**src/rtl/mips_pkg.sv**
```systemverilog
// Shared MIPS core definitions: instruction width, default reset PC and the
// fetch-entry payload handed from fetch to decode.
package mips_pkg;

    localparam int unsigned INSTR_W = 32;
    localparam int unsigned PC_W    = 32;

    localparam logic [31:0] RESET_PC_DEFAULT = 32'h0000_3000;

    typedef struct packed {
        logic [PC_W-1:0]    pc;
        logic [INSTR_W-1:0] instr;
        logic [PC_W-1:0]    pc4;
    } fetch_entry_t;

endpackage

```
**src/rtl/fetch_fifo.sv**
```systemverilog
// Generic synchronous FIFO with a flush input; DEPTH must be a power of two.
// Storage is not reset: the empty flag qualifies the read data.
module fetch_fifo #(
    parameter int unsigned WIDTH = 96,
    parameter int unsigned DEPTH = 2
) (
    input  logic             clk,
    input  logic             reset,
    input  logic             flush,
    input  logic             push,
    input  logic [WIDTH-1:0] wdata,
    input  logic             pop,
    output logic [WIDTH-1:0] rdata,
    output logic             full,
    output logic             empty
);

    localparam int unsigned PTR_W = (DEPTH > 1) ? $clog2(DEPTH) : 1;
    localparam int unsigned CNT_W = $clog2(DEPTH + 1);

    logic [WIDTH-1:0] mem [DEPTH];
    logic [PTR_W-1:0] wr_ptr;
    logic [PTR_W-1:0] rd_ptr;
    logic [CNT_W-1:0] count;
    logic             do_push;
    logic             do_pop;

    assign empty   = (count == '0);
    assign full    = (count == CNT_W'(DEPTH));
    assign do_pop  = pop & ~empty;
    assign do_push = push & (~full | do_pop);
    assign rdata   = mem[rd_ptr];

    always_ff @(posedge clk) begin
        if (do_push && !flush) begin
            mem[wr_ptr] <= wdata;
        end
    end

    // Flush wins over any concurrent push/pop.
    always_ff @(posedge clk or negedge reset) begin
        if (!reset) begin
            wr_ptr <= '0;
            rd_ptr <= '0;
            count  <= '0;
        end else if (flush) begin
            wr_ptr <= '0;
            rd_ptr <= '0;
            count  <= '0;
        end else begin
            if (do_push) begin
                wr_ptr <= wr_ptr + PTR_W'(1);
            end
            if (do_pop) begin
                rd_ptr <= rd_ptr + PTR_W'(1);
            end
            count <= count + CNT_W'(do_push) - CNT_W'(do_pop);
        end
    end

endmodule

```
**src/rtl/fetch_unit.sv**
```systemverilog
// Instruction-fetch stage: owns the PC, addresses instruction memory and queues
// {pc, instr, pc+4} for decode. Optional macro FETCH_ALIGN_CHECK_EN enables fetch_err.
module fetch_unit
    import mips_pkg::*;
#(
    parameter int unsigned AW        = 32,
    parameter logic [31:0] RESET_PC  = RESET_PC_DEFAULT,
    parameter int unsigned IM_ADDR_W = 10,
    parameter int unsigned FQ_DEPTH  = 2
) (
    input  logic                 clk,
    input  logic                 reset,
    output logic [IM_ADDR_W-1:0] im_addr,
    input  logic [INSTR_W-1:0]   im_dout,
    input  logic                 redirect_valid,
    input  logic [AW-1:0]        redirect_pc,
    output logic                 out_valid,
    input  logic                 out_ready,
    output logic [INSTR_W-1:0]   out_instr,
    output logic [AW-1:0]        out_pc,
    output logic [AW-1:0]        out_pc4,
    output logic                 fetch_err
);

    localparam int unsigned ENTRY_W = 2 * AW + INSTR_W;

    logic [AW-1:0]      pc;
    logic [AW-1:0]      pc_plus4;
    logic               pop;
    logic               push;
    logic               fifo_full;
    logic               fifo_empty;
    logic [ENTRY_W-1:0] head;
    logic [AW-1:0]      head_pc;
    logic [INSTR_W-1:0] head_instr;
    logic [AW-1:0]      head_pc4;

    assign pc_plus4 = pc + AW'(4);
    assign im_addr  = pc[IM_ADDR_W+1:2];
    assign pop      = out_valid & out_ready;
    assign push     = ~redirect_valid & (~fifo_full | pop);

    fetch_fifo #(
        .WIDTH(ENTRY_W),
        .DEPTH(FQ_DEPTH)
    ) u_fifo (
        .clk  (clk),
        .reset(reset),
        .flush(redirect_valid),
        .push (push),
        .wdata({pc, im_dout, pc_plus4}),
        .pop  (pop),
        .rdata(head),
        .full (fifo_full),
        .empty(fifo_empty)
    );

    // Head fields are forced to zero while the queue is empty.
    assign {head_pc, head_instr, head_pc4} = head;
    assign out_valid = ~fifo_empty;
    assign out_pc    = out_valid ? head_pc    : '0;
    assign out_instr = out_valid ? head_instr : '0;
    assign out_pc4   = out_valid ? head_pc4   : '0;

    always_ff @(posedge clk or negedge reset) begin
        if (!reset) begin
            pc <= AW'(RESET_PC);
        end else if (redirect_valid) begin
            pc <= {redirect_pc[AW-1:2], 2'b00};
        end else if (push) begin
            pc <= pc_plus4;
        end
    end

`ifdef FETCH_ALIGN_CHECK_EN
    logic err_q;

    // Sticky until reset; the fetch itself still uses the aligned target.
    always_ff @(posedge clk or negedge reset) begin
        if (!reset) begin
            err_q <= 1'b0;
        end else if (redirect_valid && (redirect_pc[1:0] != 2'b00)) begin
            err_q <= 1'b1;
        end
    end

    assign fetch_err = err_q;
`else
    logic unused_redirect_lsb;

    assign unused_redirect_lsb = ^redirect_pc[1:0];
    assign fetch_err           = 1'b0;
`endif

endmodule
```
**config.mk**
```make
export PLATFORM = ihp-sg13g2
export DESIGN_NAME = fetch_unit
export DESIGN_NICKNAME = d
export VERILOG_FILES = /design/src/rtl/mips_pkg.sv /design/src/rtl/fetch_fifo.sv /design/src/rtl/fetch_unit.sv
export SDC_FILE = /design/constraint.sdc
export NUM_CORES = 1
export LEC_CHECK = 0
export BUFFER_PORTS_ARGS = -buffer_cell sg13g2_buf_2
export CORE_ASPECT_RATIO = 1.25
export CORE_MARGIN = 24
export CORE_UTILIZATION = 56
export DETAILED_ROUTE_END_ITERATION = 7
export PLACE_DENSITY = 0.81
export SYNTH_ARGS = -nofsm -noshare
export SYNTH_HDL_FRONTEND = slang
export SYNTH_SLANG_ARGS = --single-unit
export TNS_END_PERCENT = 10
```
**constraint.sdc**
```tcl
create_clock -name clk -period 1.6 [get_ports clk]
set_input_delay 0.24 -clock clk [delete_from_list [all_inputs] [get_ports clk]]
set_output_delay 0.24 -clock clk [all_outputs]
set_load 0.02 [all_outputs]
```
**After elaboration in Yosys (flattened, before gate mapping)**

Memories as Yosys holds them, arrays and structs flattened.
Index checks and enable logic that the tools add are counted.

- Register bits after elaboration: 36
- Memory bits (writable): 192
- Output and inout port bits: 108
- Logic and storage cells: 38
- Memories kept: 1

- Add/sub/neg operators: 5
- Equality and inequality tests: 1
- Multiplexer cells: 12
- Bitwise logic cells: 9
- Reduce and logical (&&, ||, !) cells: 6

Memories:

| memory | words | bits a word | rd ports | clocked after memory_dff | write ports | line | source |
|---|---|---|---|---|---|---|---|
| u_fifo.mem | 2 | 96 | 1 | 0 | 1 | fetch_fifo.sv:21 | `logic [WIDTH-1:0] mem [DEPTH];` |

Operators with widths:

| operator | number |
|---|---|
| 32-bit 2-to-1 mux | 5 |
| 32-bit by 3-bit adder with 32-bit output (second input constant) | 1 |
| 1-bit 2-to-1 mux | 6 |
| 2-bit nonzero test | 3 |
| 1-bit AND | 4 |
| 1-bit NOT | 3 |
| 1-bit adder (second input constant) | 2 |
| 2-bit by 1-bit adder with 2-bit output | 1 |
| 2-bit == test (second input constant) | 1 |
| 2-bit zero test | 1 |
| 2-bit 2-to-1 mux | 1 |
| 1-bit OR | 2 |
| 2-bit by 1-bit subtractor with 2-bit output | 1 |
| 1-bit logical AND | 1 |
| 1-bit zero test | 1 |

**Longest topological paths before layout**

- Word-level depth: 9
- Gate-level depth with buffers: 9

**Modules after synthesis**

A second synthesis with hierarchy kept.

- Cells, all modules: 949
- Area total of the unflattened synthesis: 20994.3 µm²

Modules (own cells, without submodules):

| module | times used | cells an instance | area each (µm²) | sequential area each (µm²) |
|---|---|---|---|---|
| fetch_fifo | 1 | 544 | 15790.7 | 9601.8 |
| fetch_unit | 1 | 405 | 5203.5 | 1469.7 |

**Worst setup path after synthesis**

Ideal clock, no wire load.

- Path type: reg2reg
- Start point: reg pc[2]
- End point: mem u_fifo.mem[1][28]
- Library setup time: 124 ps
- Arrival: 1250 ps
- Required time: 1476 ps
- Setup slack: 226 ps
- Cell stages (with the launch flop): 10
- Clock period less this slack: 1374 ps
- Cell sequence: dfrbpq_1 -> buf_16 -> nand4_1 -> buf_4 -> or4_1 -> buf_8 -> buf_16 -> nor4_2 -> xnor2_1 -> o21ai_1

- Longest elaborated chain between the ends: 1

RTL lines:

| element | line | source |
|---|---|---|
| start: declaration | fetch_unit.sv:27 | `logic [AW-1:0] pc;` |
| start signal: assignment | fetch_unit.sv:67 | `pc <= AW'(RESET_PC);` |
| start signal: assignment | fetch_unit.sv:69 | `pc <= {redirect_pc[AW-1:2], 2'b00};` |
| start signal: assignment | fetch_unit.sv:71 | `pc <= pc_plus4;` |
| 32-bit by 3-bit adder with 32-bit output | fetch_unit.sv:38 | `assign pc_plus4 = pc + AW'(4);` |
| end: declaration | fetch_fifo.sv:21 |  |

Every way passes these cells.

**Worst setup path after layout**

- Start point: reg u_fifo.rd_ptr
- End point: out out_pc[20]

- Longest elaborated chain between the ends: 2

RTL lines:

| element | line | source |
|---|---|---|
| start: declaration | fetch_fifo.sv:23 | `logic [PTR_W-1:0] rd_ptr;` |
| start signal: assignment | fetch_fifo.sv:55 | `rd_ptr <= rd_ptr + PTR_W'(1);` |
| memory read 2 x 96 bit | -- |  |
| 32-bit 2-to-1 mux | fetch_unit.sv:61 | `assign out_pc = out_valid ? head_pc : '0;` |
| end: declaration | fetch_unit.sv:20 | `output logic [AW-1:0] out_pc,` |

Every way passes these cells.

==> results_dict.tcl <==
set metrics [dict create \
    drt_iter0_drc 510 \
    outcome "completed" \
    grt_pass1_vias 8688 \
    first_pass_iters 4 \
    h-tree-depth 2 \
    cts.sinks 218 \
    finalSetupViolations 0 \
    crit_type "reg -> out" \
    power_frac_comb_pct 16.2 \
    yosysUniqueCellTypes 32 \
    power_density_mw_per_mm2 670 \
    crit_required_ns 1.36 \
    worst_setup_path_end_kind "primary output" \
    nets 1585 \
    die_y_um 258 \
    relSlewSlack_pct 86.8 \
    fill_cells 1579 \
    drv_slew 0 \
    wl_mm 38.3 \
    netSwitchingPower_mw 3.36 \
    grt_pass1_wl_mm 59.2 \
    wire_per_inst_um 25.3 \
    p_sw_share_pct 20.5 \
    p_clk_share_pct 26.7 \
    cts_root_buf "buf_8" \
    area_growth_pct 23.1 \
    path_clk_slew_ns 0.03 \
    syn_area_mm2 0.0198 \
    synthCells 1091 \
    drv_cap 0 \
    slowest_delay_ns 0.25 \
    cpMostUsedCell "buf_1" \
    path_buf_inv 3 \
    dp_hpwl_mm 30.2 \
    cp_cell_sequence "buf_1, buf_1, nand2_1, a21oi_1, buf_2" \
    die_x_um 216 \
    p_leak_nw 826 \
    clock_latency_ns 0.30 \
    grt_max_degree 9 \
    p_int_mw 13.0 \
    synth_seq_cells 218 \
    dieArea_mm2 0.0559 \
    routabilityCongestion 0.533 \
    drv_fanout 0 \
    crit_fanout 8 \
    worst_slack_ns 0.108 \
    max_freq_ghz 0.670 \
    timing.final.crit_share_pct 93.2 \
    min_period_ns 1.49 \
    place_ws_ns 0.0902 \
    ir_drop_uv 12800 \
    crit_slowest_cell "dfrbpq_2" \
    rsz0062_at_grt "true" \
    crit_path_start_kind "flop" \
    clock_path_buffers 3 \
    coreArea_mm2 0.0349 \
    start_util_pct 56.8 \
    cp.arrival_ns 1.25 \
    crit_family "buffers and inverters" \
    ys_seq_area_share_pct 53.8 \
    vias 8408 \
    timing.final.hold_violations 0 \
    port_buffers 168 \
    vias_per_cell 5.55 \
    detail_route.drc_violations 0 \
    yosys_warnings 1 \
    fp-row-count 55 \
    antenna_found_initial 0 \
    hold_buffers 0 \
    utilization_pct 69.9 \
    hp-class "in -> reg" \
    postSynthAreaPerCell_um2 18.2 \
    boundaryPins 176 \
    cts_tree "done" \
    drive_gt1_share_pct 17.0 \
    tapCellCount 0 \
    seq_power_share_pct 57.1 \
    worst_pin_slew_ns 0.331 \
    antenna_cells 0 \
    gr-total-overflow 0 \
    clock_skew_ns 0.0107 \
    cts_made_buffers 33 \
    grtUsageTotal_pct 8.97 \
    postRouteAntennaNets 0 \
]
[worst reg2reg max path, stage delays in order (launching register included)]
cell and delay, ns:
dfrbpq_1 0.24, nand3_1 0.16, or4_1 0.27, buf_4 0.12, buf_1 0.11, nor4_1 0.21, xnor2_1 0.18, o21ai_1 0.09
[kinds of logic after synthesis]
| family | after synthesis | share of synthesized area [%] |
|---|---|---|
| compound gates | 187 | 8.55 |
| xor+xnor | 62 | 4.54 |
| buf+inv | 126 | 5.54 |
| flops | 218 | 53.8 |
| mux | 121 | 11.1 |
| other cells | 2 | 0.0732 |
| simple gates | 375 | 16.4 |
[per-layer routing]
metal	global-route usage (%)	up-vias	routed length, um	part of all wire, %
Metal3	14.4	150	17200	45
Metal2	22.3	3797	20300	53
Metal1	-	4461	-	-
Metal4	0.191	0	919	2.4
Metal5	0	-	0	0
[power groups by stage]
| stage | Combinational, mW | Clock [mW] | Sequential (mW) |
|---|---|---|---|
| 4_1_cts | 2.66 | 4.41 | 9.35 |
| 3_5_place_dp | 2.62 | 0 | 9.40 |
| 2_1_floorplan | 1.82 | 0 | 9.23 |
| 3_3_place_gp | 2.55 | 0 | 9.35 |
| 6_report | 2.65 | 4.37 | 9.34 |
| 5_1_grt | 2.93 | 4.59 | 9.43 |
[worst paths after layout]
path                                   startpoint                 to  slack, ns  cells past startpoint
min in group asynchronous                   reset             pc[12]       0.21                      1
max in group asynchronous                   reset             pc[26]       1.08                      2
worst min register to register  u_fifo.mem[1][26]  u_fifo.mem[1][26]       0.28                      2
worst max-delay path                u_fifo.rd_ptr         out_pc[20]       0.11                      5
worst max register to register              pc[7]  u_fifo.mem[1][23]       0.11                      7
worst min-delay path              redirect_pc[23]             pc[23]       0.10                      3
[final cells by class]
type | count | area, um^2 | share of cell area (%)
Multi-Input combinational cell | 745 | 8050 | 33.0
Tie cell | 189 | 1370 | 5.62
Timing Repair Buffer | 324 | 2850 | 11.7
Sequential cell | 218 | 10700 | 43.7
Inverter | 6 | 32.7 | 0.134
Clock buffer | 34 | 1430 | 5.87
[cells in the final DEF, fill, tap and decap left out, drive strengths merged, types with 16 or more instances in the layout]
master,netlist,routed
nor4,17,17
buf,120,358
o21ai,94,94
dfrbpq,218,218
nor2,17,17
tiehi,1,184
mux2,121,121
xor2,16,16
nand2,199,199
a21oi,93,93
nand2b,98,98
xnor2,46,46
[flip-flops by register name, summed over array words and instances (netlist names)]
signal and flops:
u_fifo.rd_ptr 1, u_fifo.mem 184, u_fifo.wr_ptr 1, pc 30
u_fifo.count 2
[through the flow]
| stage | cells | setup TNS [ns] | total power [mW] | instance area [um^2] | hold WS, ns |
|---|---|---|---|---|---|
| 3_5_place_dp | 1481 | 0 | 12.0 | 22900 | 0.276 |
| 4_1_cts | 1515 | 0 | 16.4 | 24400 | 0.0794 |
| 3_3_place_gp | 1481 | 0 | 11.9 | 22900 | 0.271 |
| 2_1_floorplan | 1278 | 0 | 11.1 | 21200 | 0.263 |
| 6_report | 1516 | 0 | 16.4 | 24400 | 0.102 |
| 5_1_grt | 1516 | -0.00489 | 17.0 | 24400 | 0.0839 |
[synthesized netlist by cell type]
cell | number | area (um^2)
nor4_1 | 5 | 54.4
o21ai_1 | 94 | 853
nand3_1 | 10 | 90.7
inv_1 | 6 | 32.7
nand3b_1 | 2 | 25.4
buf_4 | 3 | 43.5
buf_16 | 2 | 90.7
and4_1 | 4 | 58.1
nor2_2 | 1 | 10.9
tielo | 1 | 7.26
nand2_1 | 199 | 1440
and3_1 | 1 | 12.7
xor2_1 | 16 | 232
xnor2_1 | 46 | 668
nor3_2 | 3 | 49.0
tiehi | 1 | 7.26
buf_2 | 18 | 163
nor4_2 | 12 | 261
and2_1 | 1 | 9.07
nor2b_1 | 1 | 9.07
nand2b_1 | 98 | 889
nor3_1 | 11 | 99.8
nor2_1 | 16 | 116
nand4_1 | 7 | 76.2
mux2_1 | 121 | 2200
or3_1 | 1 | 12.7
buf_8 | 4 | 94.3
a21oi_1 | 93 | 844
or2_1 | 2 | 18.1
dfrbpq_1 | 218 | 10700
or4_1 | 1 | 14.5
buf_1 | 93 | 675
[what timing repair did]
item                                    in CTS  in global routing
pin swaps                                    0                  2
resized for setup                            4                 16
endpoints found under the setup margin      21                 53
setup buffers                                0                  1
Power figures use the tool's default switching activity.
